===== config.mk =====
export PLATFORM = ihp-sg13g2
export DESIGN_NAME = seq_divider_32b_flat
export DESIGN_NICKNAME = d
export VERILOG_FILES = /design/src/rtl/seq_divider_32b_if.sv /design/src/rtl/seq_divider_32b.sv /design/src/flat_wrapper.sv
export SDC_FILE = /design/constraint.sdc
export NUM_CORES = 1
export LEC_CHECK = 0
export BUFFER_PORTS_ARGS = -buffer_cell sg13g2_buf_1
export CAP_MARGIN = 30
export CELL_PAD_IN_SITES_DETAIL_PLACEMENT = 1
export CELL_PAD_IN_SITES_GLOBAL_PLACEMENT = 1
export CORE_MARGIN = 20
export CORE_UTILIZATION = 50
export DETAILED_ROUTE_END_ITERATION = 8
export MAX_ROUTING_LAYER = Metal4
export PLACE_DENSITY = 0.92
export SLEW_MARGIN = 20
export SYNTH_ARGS = -nofsm -noshare
export SYNTH_HDL_FRONTEND = slang
export SYNTH_SLANG_ARGS = --single-unit
export TNS_END_PERCENT = 10

===== constraint.sdc =====
create_clock -name clk -period 14.1 [get_ports clk]
set_input_delay 2.82 -clock clk [delete_from_list [all_inputs] [get_ports clk]]
set_output_delay 2.82 -clock clk [all_outputs]
set_load 0.02 [all_outputs]

===== src/rtl/seq_divider_32b_if.sv =====
// Start/done handshake and operand/result bus of the sequential divider.
// The master side issues divisions; the slave side is the divider itself.
interface seq_divider_32b_if #(
    parameter int SIZE = 32
);
    logic            start;
    logic [SIZE-1:0] A;
    logic [SIZE-1:0] B;
    logic            busy;
    logic            done;
    logic [SIZE-1:0] Q;
    logic [SIZE-1:0] R;
    logic            div_by_zero;

    modport master (
        output start, A, B,
        input  busy, done, Q, R, div_by_zero
    );

    modport slave (
        input  start, A, B,
        output busy, done, Q, R, div_by_zero
    );
endinterface


===== src/rtl/seq_divider_32b.sv =====
// Unsigned iterative restoring divider: one quotient bit per clock.
// Results stay on Q/R/div_by_zero from the done pulse until the next result or reset.
module seq_divider_32b #(
    parameter int SIZE = 32
) (
    input  logic              clk,
    input  logic              reset,
    seq_divider_32b_if.slave  bus
);
    localparam int CNT_W = (SIZE > 2) ? $clog2(SIZE) : 1;

    typedef enum logic [1:0] {IDLE, RUN, DONE} state_t;

    state_t            state_q, state_d;
    logic [SIZE-1:0]   dvd_q, dvd_d;
    logic [SIZE-1:0]   dsr_q, dsr_d;
    logic [SIZE-1:0]   rem_q, rem_d;
    logic [SIZE-1:0]   quo_q, quo_d;
    logic [CNT_W-1:0]  cnt_q, cnt_d;
    logic [SIZE-1:0]   q_out_q, q_out_d;
    logic [SIZE-1:0]   r_out_q, r_out_d;
    logic              dbz_q, dbz_d;

    logic [SIZE:0]     rem_shift;
    logic [SIZE:0]     diff;

    always_ff @(posedge clk or posedge reset) begin
        if (reset) begin
            state_q <= IDLE;
            dvd_q   <= '0;
            dsr_q   <= '0;
            rem_q   <= '0;
            quo_q   <= '0;
            cnt_q   <= '0;
            q_out_q <= '0;
            r_out_q <= '0;
            dbz_q   <= 1'b0;
        end else begin
            state_q <= state_d;
            dvd_q   <= dvd_d;
            dsr_q   <= dsr_d;
            rem_q   <= rem_d;
            quo_q   <= quo_d;
            cnt_q   <= cnt_d;
            q_out_q <= q_out_d;
            r_out_q <= r_out_d;
            dbz_q   <= dbz_d;
        end
    end

    always_comb begin
        state_d   = state_q;
        dvd_d     = dvd_q;
        dsr_d     = dsr_q;
        rem_d     = rem_q;
        quo_d     = quo_q;
        cnt_d     = cnt_q;
        q_out_d   = q_out_q;
        r_out_d   = r_out_q;
        dbz_d     = dbz_q;
        // One extra bit on the trial subtraction: its MSB is the borrow.
        rem_shift = {rem_q, dvd_q[SIZE-1]};
        diff      = rem_shift - {1'b0, dsr_q};

        case (state_q)
            IDLE, DONE: begin
                state_d = IDLE;
                if (bus.start) begin
                    dvd_d = bus.A;
                    dsr_d = bus.B;
                    rem_d = '0;
                    quo_d = '0;
                    cnt_d = '0;
                    if (bus.B == '0) begin
                        state_d = DONE;
                        q_out_d = '1;
                        r_out_d = bus.A;
                        dbz_d   = 1'b1;
                    end else begin
                        state_d = RUN;
                    end
                end
            end
            RUN: begin
                dvd_d = dvd_q << 1;
                if (!diff[SIZE]) begin
                    rem_d = diff[SIZE-1:0];
                    quo_d = {quo_q[SIZE-2:0], 1'b1};
                end else begin
                    rem_d = rem_shift[SIZE-1:0];
                    quo_d = {quo_q[SIZE-2:0], 1'b0};
                end
                cnt_d = cnt_q + 1'b1;
                if (cnt_q == CNT_W'(SIZE - 1)) begin
                    state_d = DONE;
                    q_out_d = quo_d;
                    r_out_d = rem_d;
                    dbz_d   = 1'b0;
                end
            end
            default: begin
                state_d = IDLE;
            end
        endcase
    end

    assign bus.busy        = (state_q == RUN);
    assign bus.done        = (state_q == DONE);
    assign bus.Q           = q_out_q;
    assign bus.R           = r_out_q;
    assign bus.div_by_zero = dbz_q;
endmodule


===== src/flat_wrapper.sv =====
// flat-port wrapper written by rule: the top's interface ports become plain ports
module seq_divider_32b_flat 
#(
    parameter int SIZE = 32
)
  (clk, reset, bus_start, bus_A, bus_B, bus_busy, bus_done, bus_Q, bus_R, bus_div_by_zero);
  seq_divider_32b_if #(.SIZE(SIZE)) bus_i ();
  input  logic clk;
  input  logic reset;
  input wire logic [$bits(bus_i.start)-1:0] bus_start;
  input wire logic [$bits(bus_i.A)-1:0] bus_A;
  input wire logic [$bits(bus_i.B)-1:0] bus_B;
  output wire logic [$bits(bus_i.busy)-1:0] bus_busy;
  output wire logic [$bits(bus_i.done)-1:0] bus_done;
  output wire logic [$bits(bus_i.Q)-1:0] bus_Q;
  output wire logic [$bits(bus_i.R)-1:0] bus_R;
  output wire logic [$bits(bus_i.div_by_zero)-1:0] bus_div_by_zero;
  assign bus_i.start = bus_start;
  assign bus_i.A = bus_A;
  assign bus_i.B = bus_B;
  assign bus_busy = bus_i.busy;
  assign bus_done = bus_i.done;
  assign bus_Q = bus_i.Q;
  assign bus_R = bus_i.R;
  assign bus_div_by_zero = bus_i.div_by_zero;
  seq_divider_32b #(.SIZE(SIZE)) u_core (.clk(clk), .reset(reset), .bus(bus_i));
endmodule

==> impl_results.md, run 1 <==
* Final worst path period share at 0.333
* Total grt overflow at 0
* Min setup slack post-route at 9.40 ns
* Final clock skew at 0.0110 ns
* Via count of the routed design at 9074
* Crit-path leading delay family: simple AND/OR/NAND/NOR gates
* Instance count on the critical path at 10
* Worst slack, placed at 9.15 ns
* Number of nets in the layout at 1440
* Number of instances in the synthesized netlist at 1164
* Via count of the first global-routing pass at 9427
* Well-tap cell count at 0
* Final RePlAce weighted congestion at 0.652
* Most instantiated cells after synthesis: sg13g2_nand2_1, sg13g2_dfrbpq_1, sg13g2_o21ai_1, sg13g2_a21oi_1, sg13g2_inv_1
* Violated checks: max-fanout violations
* Routed wire length at 42400 microns
* Sequential group share of total power at 0.459
* Area of the core at 0.0366 sq mm
* Total power of the final layout at 2.65 mW
* Number of antenna violations at the first check in global routing at 0
* Post-Place Cell Area at 0.0197 sq mm
* Clock slew seen by the registers of the worst setup and hold paths at 0.03 ns
* Clock tree from TritonCTS: built
* CTS H-tree lvls at 5
* Number of clock sinks at 199
* Most common cell on crit path: sg13g2_buf_1
* Seq cells post-synth at 199
* Most frequently used flop master after synthesis: sg13g2_dfrbpq_1
* Antenna Cells at 0
* RSZ-0062 raised after global routing: false
* Most used routing layer: Metal2
* Quantity of hold-fixing buffers added after cts at 0
* Endpoints failing hold at 0
* Quantity of I/O buffers inserted on ports at 133
* Ordered cell list for the critical path: buf_1, nor4_1, nand4_1, nor2_1, o21ai_1, nor2b_1, buf_1, buf_1, nor2b_1, a221oi_1
* Layout Area Growth over Synthesis at 12.8%
* Run status: finished with violations
* Sum Neg Setup Slack at 0 ns
* Standard-cell rows at 50
* Max Freq at 213 MHz
* Critical Path Start Type: primary input
* Clock tree root buffer cell: sg13g2_buf_8
* Worst hold slack after final layout at 0.287 ns
* WP data required at 14.34 ns
* Max Cap Violations at 0
* Share of the synthesized area in the top cell type at 0.518
* Number of vias per cell at 6.58
* Post-synth cell types at 39
* Worst path buffer plus inverter count at 3
* Clock Power Share at 0.194
* Share of cells above drive strength 1 at 0.0508
* Number of cells on the worst reg-to-reg path at 15
* Number of clock buffers inserted by TritonCTS at 49
* Slew at the pin closest to its max-slew limit at 0.392 ns
* Switching power at 877 uW
* Grt Metal2 use at 0.270
* Post-detailed-route count of antenna-violating nets at 0
* Slew Limit Fails at 0
* Slowest cell delay on critical path at 0.38 ns
* Final setup viols at 0
* Relative contribution of combinational cells to total power at 0.347
* Register area share after synthesis at 0.518
* Number of gates resized after CTS at 0
* Slowest-stage cell, CP: sg13g2_nor2b_1
* Largest area contributor in the synthesized netlist: sg13g2_dfrbpq_1
* DIE AREA at 0.0548 sq mm
* Mean instance size in the synthesized netlist at 16.2 sq um
* Min-Delay Path Depth at 2
* Static leakage at 930 nW
* Worst hold-check path type: reg2reg
* Clock latency at the later pin of the worst-skew pair at 0.38 ns
* Netlist area before placement at 0.0188 sq mm
* Top cells by area, synth: sg13g2_dfrbpq_1, sg13g2_nand2_1, sg13g2_o21ai_1
* Metal3 track utilization from global routing at 0.151
* GR Layer Usage Metal4 at 0.000799
* Cell-internal power at 1.77 mW
* Largest driver fanout on the critical path at 8
* Number of I/O pins at 134
* Die Span Y at 234 microns
* Most numerous cell in the Yosys netlist: sg13g2_nand2_1
* Drt initial violations at 629
* Maximum number of pins on one net before global-route repair at 17
* Routed wirelength normalized by instance count at 30.7 microns
* Maximum vdd drop at 2.01 mV
* Wire length of the first global-routing pass at 65900 microns
* Final min period at 4.70 ns
* Post-route cell area at 0.0212 sq mm
* Net Sw Frac at 0.331
* Count of buffers added by post-CTS timing repair for setup at 0
* Total DRC errors in the routed layout at 0
* Slew Limit Headroom at 0.844
* Overall routing resource usage at 0.142
* PD cells at 125 mW/mm^2
* Max clock buf depth at 3
* Max-fanout violation count at 1
* Number of nets produced by synthesis at 1231
* Initial Util at 0.515
* Capturing element type of the critical path: flop
* Signal arrival time at the worst endpoint at 4.94 ns
* Crit path kind: in2reg
* HPWL after detailed placement at 32700 microns
* Count of yosys warnings during synthesis at 1
* First-pass iteration count of the detailed router at 4
* Floorplan die width at 234 microns
## flip-flops by register name (all words and copies together) (netlist names)
| name | cells |
|---|---|
| u_core.dvd_q | 32 |
| u_core.bus.Q | 32 |
| u_core.rem_q | 32 |
| u_core.cnt_q | 5 |
| u_core.bus.R | 32 |
| u_core.quo_q | 31 |
| u_core.state_q | 2 |
| u_core.bus.div_by_zero | 1 |
| u_core.dsr_q | 32 |
## cells in the final DEF (no fill, tap or decap), types with 2 or more instances in the layout
master / netlist / layout
sg13g2_nand4_1: 9 / 9
sg13g2_a22oi_1: 70 / 70
sg13g2_xor2_1: 8 / 8
sg13g2_and3_1: 4 / 4
sg13g2_or2_1: 5 / 5
sg13g2_nor2_2: 10 / 10
sg13g2_nand2_1: 206 / 206
sg13g2_nor2b_1: 31 / 31
sg13g2_and4_1: 2 / 2
sg13g2_a221oi_1: 17 / 17
sg13g2_nand2b_1: 32 / 32
sg13g2_dfrbpq_1: 199 / 199
sg13g2_a21oi_1: 81 / 81
sg13g2_nor2_1: 44 / 44
sg13g2_and2_1: 9 / 9
sg13g2_or3_1: 2 / 2
sg13g2_nor3_2: 3 / 3
sg13g2_nand3b_1: 4 / 4
sg13g2_xnor2_1: 47 / 47
sg13g2_a21o_1: 11 / 11
sg13g2_o21ai_1: 97 / 97
sg13g2_inv_1: 79 / 86
sg13g2_nor4_1: 12 / 12
sg13g2_nand3_1: 27 / 27
sg13g2_buf_8: 6 / 33
sg13g2_buf_16: 3 / 16
sg13g2_nor3_1: 34 / 34
sg13g2_buf_1: 65 / 247
sg13g2_mux2_1: 23 / 23
sg13g2_a21oi_2: 3 / 3
## per-layer routing
| layer | up-vias | wire length, microns |
|---|---|---|
| Metal5 | - | 0 |
| Metal4 | 0 | 1500 |
| Metal3 | 222 | 17800 |
| Metal2 | 4323 | 23100 |
| Metal1 | 4529 | - |
## power by group through the flow
stage                     registers [mW]  logic [mW]  clock network (mW)
final                               1.22       0.919               0.515
after global routing                1.24        1.02               0.540
after CTS                           1.22       0.918               0.516
after detailed placement            1.22       0.906                   0
after global placement              1.21       0.861                   0
after floorplan                     1.23       0.665                   0
## worst register-to-register path, stage delays in order (launching register included)
cell             delay, ns
sg13g2_dfrbpq_1       0.22
sg13g2_nand2b_1       0.10
sg13g2_a221oi_1       0.14
sg13g2_or3_1          0.19
sg13g2_a21o_1         0.18
sg13g2_nand4_1        0.27
sg13g2_a21o_1         0.20
sg13g2_a21o_1         0.15
sg13g2_a21o_2         0.16
sg13g2_a22oi_1        0.11
sg13g2_or3_2          0.16
sg13g2_buf_1          0.19
sg13g2_buf_1          0.21
sg13g2_nor2_1         0.08
sg13g2_xnor2_1        0.18
sg13g2_a221oi_1       0.15
## path summary, 6_finish.rpt
check,from,to,slack (ns)
max in group asynchronous,reset,u_core.bus.R[23],9.95
min in group asynchronous,reset,u_core.bus.Q[4],2.79
worst min register to register,u_core.bus.Q[24],u_core.bus.Q[24],0.29
worst max-delay path,bus_B[7],u_core.bus.R[11],9.40
worst max register to register,u_core.dvd_q[31],u_core.bus.R[13],11.27
worst min-delay path,u_core.bus.Q[24],u_core.bus.Q[24],0.29
## logic make-up after synthesis
group / after synthesis / synth area share
AND/OR/NAND/NOR: 438 / 0.195
AO/OA/AOI/OAI: 280 / 0.150
flip-flops: 199 / 0.518
buffers and inverters: 169 / 0.0729
XOR/XNOR: 55 / 0.0424
multiplexers: 23 / 0.0222
## stage by stage
stage	utilization	std cells
6_report	0.580	1378
3_5_place_dp	0.538	1322
2_1_floorplan	-	1164
4_1_cts	0.580	1378
5_1_grt	0.580	1378
3_3_place_gp	0.538	1322
## layout make-up
class	count	area, sq um
Fill cell	2438	15300
Sequential cell	199	9750
Multi-Input combinational cell	796	7700
Timing Repair Buffer	247	1790
Clock buffer	49	1500
Inverter	80	437
Clock inverter	7	38.1
Note: power is estimated with default switching activity, not from simulation.
==> run 2, diff against run 1 <==
- CORE_UTILIZATION: 50 -> 42
- PLACE_DENSITY: 0.92 -> 0.83
- clock period: 14.1 -> 3.78 ns (I/O delays scaled with it)
==> run 2 against run 1 <==
The run still ends with max-fanout violations unresolved. Sequential share of layout area fell by 0.082 points. Cell count rose by 0.36%. Wire length fell by 1.6%. Clock skew rose by 0.013 ns. Global-route usage fell by 2.0 points. Count of clock-buffer cells in the layout did not move. Design area rose by 0.18%. Combinational power rose to 3.7 times the previous value. Register-to-register slack got worse by 10 ns.
==> impl_results.md, run 2 (synthesized netlist as in run 1, its figures left out) <==
* Die Span Y at 252 microns
* Max Cap Violations at 0
* Multi-input gate area at 0.00770 sq mm
* Slowest-stage cell, CP: sg13g2_dfrbpq_1
* Final clock skew at 0.0239 ns
* RSZ-0062 raised after global routing: false
* Drt initial violations at 384
* Layout Area Growth over Synthesis at 13.0%
* WP data required at 4.00 ns
* Final min period at 2.86 ns
* Crit Reg-Reg Startpoint: u_core.rem_q[24]
* Standard-cell rows at 55
* Final worst path period share at 0.757
* Placed cell count at 1327
* Number of I/O pins at 134
* Run status: finished with violations
* Critical path capture point: u_core.bus.R[7]
* Routed wire length at 41700 microns
* Post-Place Cell Area at 0.0197 sq mm
* Crit path kind: reg2reg
* Final setup viols at 0
* Total grt overflow at 0
* Static leakage at 1400 nW
* Via count of the routed design at 8694
* Slew at the pin closest to its max-slew limit at 0.431 ns
* Sum Neg Setup Slack at 0 ns
* FF/Latch Area at 0.00975 sq mm
* Antenna Cells at 0
* Min-Delay Path Depth at 2
* Most common cell on crit path: sg13g2_buf_1
* Slowest cell delay on critical path at 0.22 ns
* Number of clock sinks at 199
* Number of clock buffers inserted by TritonCTS at 49
* Commonest cells after routing, fill and taps aside: sg13g2_buf_1, sg13g2_nand2_1, sg13g2_dfrbpq_1
* Leading cell type in the layout, fill and taps excluded: sg13g2_buf_1
* Critical Path Start Type: flop
* Quantity of I/O buffers inserted on ports at 133
* Number of gates resized after CTS at 0
* Number of nets in the layout at 1445
* Clock latency at the later pin of the worst-skew pair at 0.39 ns
* DIE AREA at 0.0634 sq mm
* Count of buffers added by post-CTS timing repair for setup at 0
* Largest driver fanout on the critical path at 8
* Post-detailed-route count of antenna-violating nets at 0
* HPWL after detailed placement at 32800 microns
* Min setup slack post-route at 0.919 ns
* CP startpoint: u_core.rem_q[24]
* Number of vias per cell at 6.29
* Area of the core at 0.0439 sq mm
* Fillers at 3014
* Number of cells on the worst reg-to-reg path at 15
* Initial Util at 0.429
* Ordered cell list for the critical path: buf_1, nand2b_1, a21oi_1, and3_1, nand4_1, a21o_1, a21o_1, a21o_2, a22oi_1, or3_2, buf_1, buf_1, nor2_1, xnor2_1, a221oi_1
* Overall routing resource usage at 0.121
* Quantity of hold-fixing buffers added after cts at 0
* First-pass iteration count of the detailed router at 4
* PD cells at 463 mW/mm^2
* Slew Limit Fails at 0
* Clock tree root buffer cell: sg13g2_buf_8
* Violated checks: max-fanout violations
* Routed wirelength normalized by instance count at 30.1 microns
* Maximum number of pins on one net before global-route repair at 17
* Clock slew seen by the registers of the worst setup and hold paths at 0.03 ns
* Endpoints failing hold at 0
* Floorplan die width at 252 microns
* Capturing element type of the critical path: flop
* Max-fanout violation count at 1
* Clock tree from TritonCTS: built
* Via count of the first global-routing pass at 9478
* Endpoint of the most critical register-to-register path: u_core.bus.R[7]
* Signal arrival time at the worst endpoint at 3.08 ns
* Maximum vdd drop at 8.10 mV
* Post-route cell area at 0.0213 sq mm
* Worst hold-check path type: reg2reg
* Total DRC errors in the routed layout at 0
* Wire length of the first global-routing pass at 65100 microns
* CTS H-tree lvls at 5
* Final standard cell count with taps included and fillers excluded at 1383
* Number of antenna violations at the first check in global routing at 0
* Well-tap cell count at 0
* Max Freq at 350 MHz
* Slew Limit Headroom at 0.828
* Worst hold slack after final layout at 0.284 ns
* Share of cells above drive strength 1 at 0.0513
* Max clock buf depth at 3
* Final RePlAce weighted congestion at 0.643
* Register-to-register setup slack at 0.92 ns
* Worst slack, placed at 0.964 ns
run 2: cell types whose count changed in the layout (fill, tap and decap cells not counted):
cell	change
sg13g2_buf_1	+5
sg13g2_inv_1	-1
sg13g2_inv_2	+1
run 2: power by group:
part | switching, mW | internal [mW] | total (mW)
logic | 2.11 | 1.27 | 3.38
clock network | 0.659 | 1.26 | 1.92
registers | 0.456 | 4.08 | 4.54
total | 3.22 | 6.62 | 9.84
run 2: worst min path at each step:
stage | start | endpoint | slack [ns]
final | u_core.bus.Q[22] | u_core.bus.Q[22] | 0.28
after global routing | u_core.dvd_q[14] | u_core.dvd_q[15] | 0.29
after CTS | u_core.bus.Q[22] | u_core.bus.Q[22] | 0.29
after detailed placement | u_core.dvd_q[29] | u_core.dvd_q[29] | 0.28
after global placement | u_core.dvd_q[20] | u_core.dvd_q[20] | 0.28
after floorplan | u_core.dvd_q[29] | u_core.dvd_q[29] | 0.27
run 2: per-stage QoR:
| stage | total power, mW | util |
|---|---|---|
| floorplan | 7.03 | - |
| global placement | 7.78 | 0.449 |
| detailed placement | 7.94 | 0.449 |
| CTS | 9.89 | 0.484 |
| finish | 9.84 | 0.484 |
| global route | 10.4 | 0.484 |
run 2: final cells by class:
class,instances,share of cell area
inverter,80,0.0207
sequential,199,0.459
clock buffer,49,0.0707
clock inverter,7,0.00179
timing repair buffer,252,0.0860
multi-input combinational,796,0.362
run 2: per-layer routing:
layer   track usage  wire, microns  vias up
Metal3        0.142          18800      106
Metal1            -              -     4539
Metal2        0.216          22300     4049
Metal4     0.000138            653        0
Metal5            -              0        -
run 2: critical path, delay by kind of cell (launching register included):
family                    cells  cell delay (ns)
and+or+nand+nor               5             0.76
AOI/OAI and AO/OA             6             0.96
xor gates and xnor gates      1             0.16
buffers and inverters         3             0.58
DFF                           1             0.22
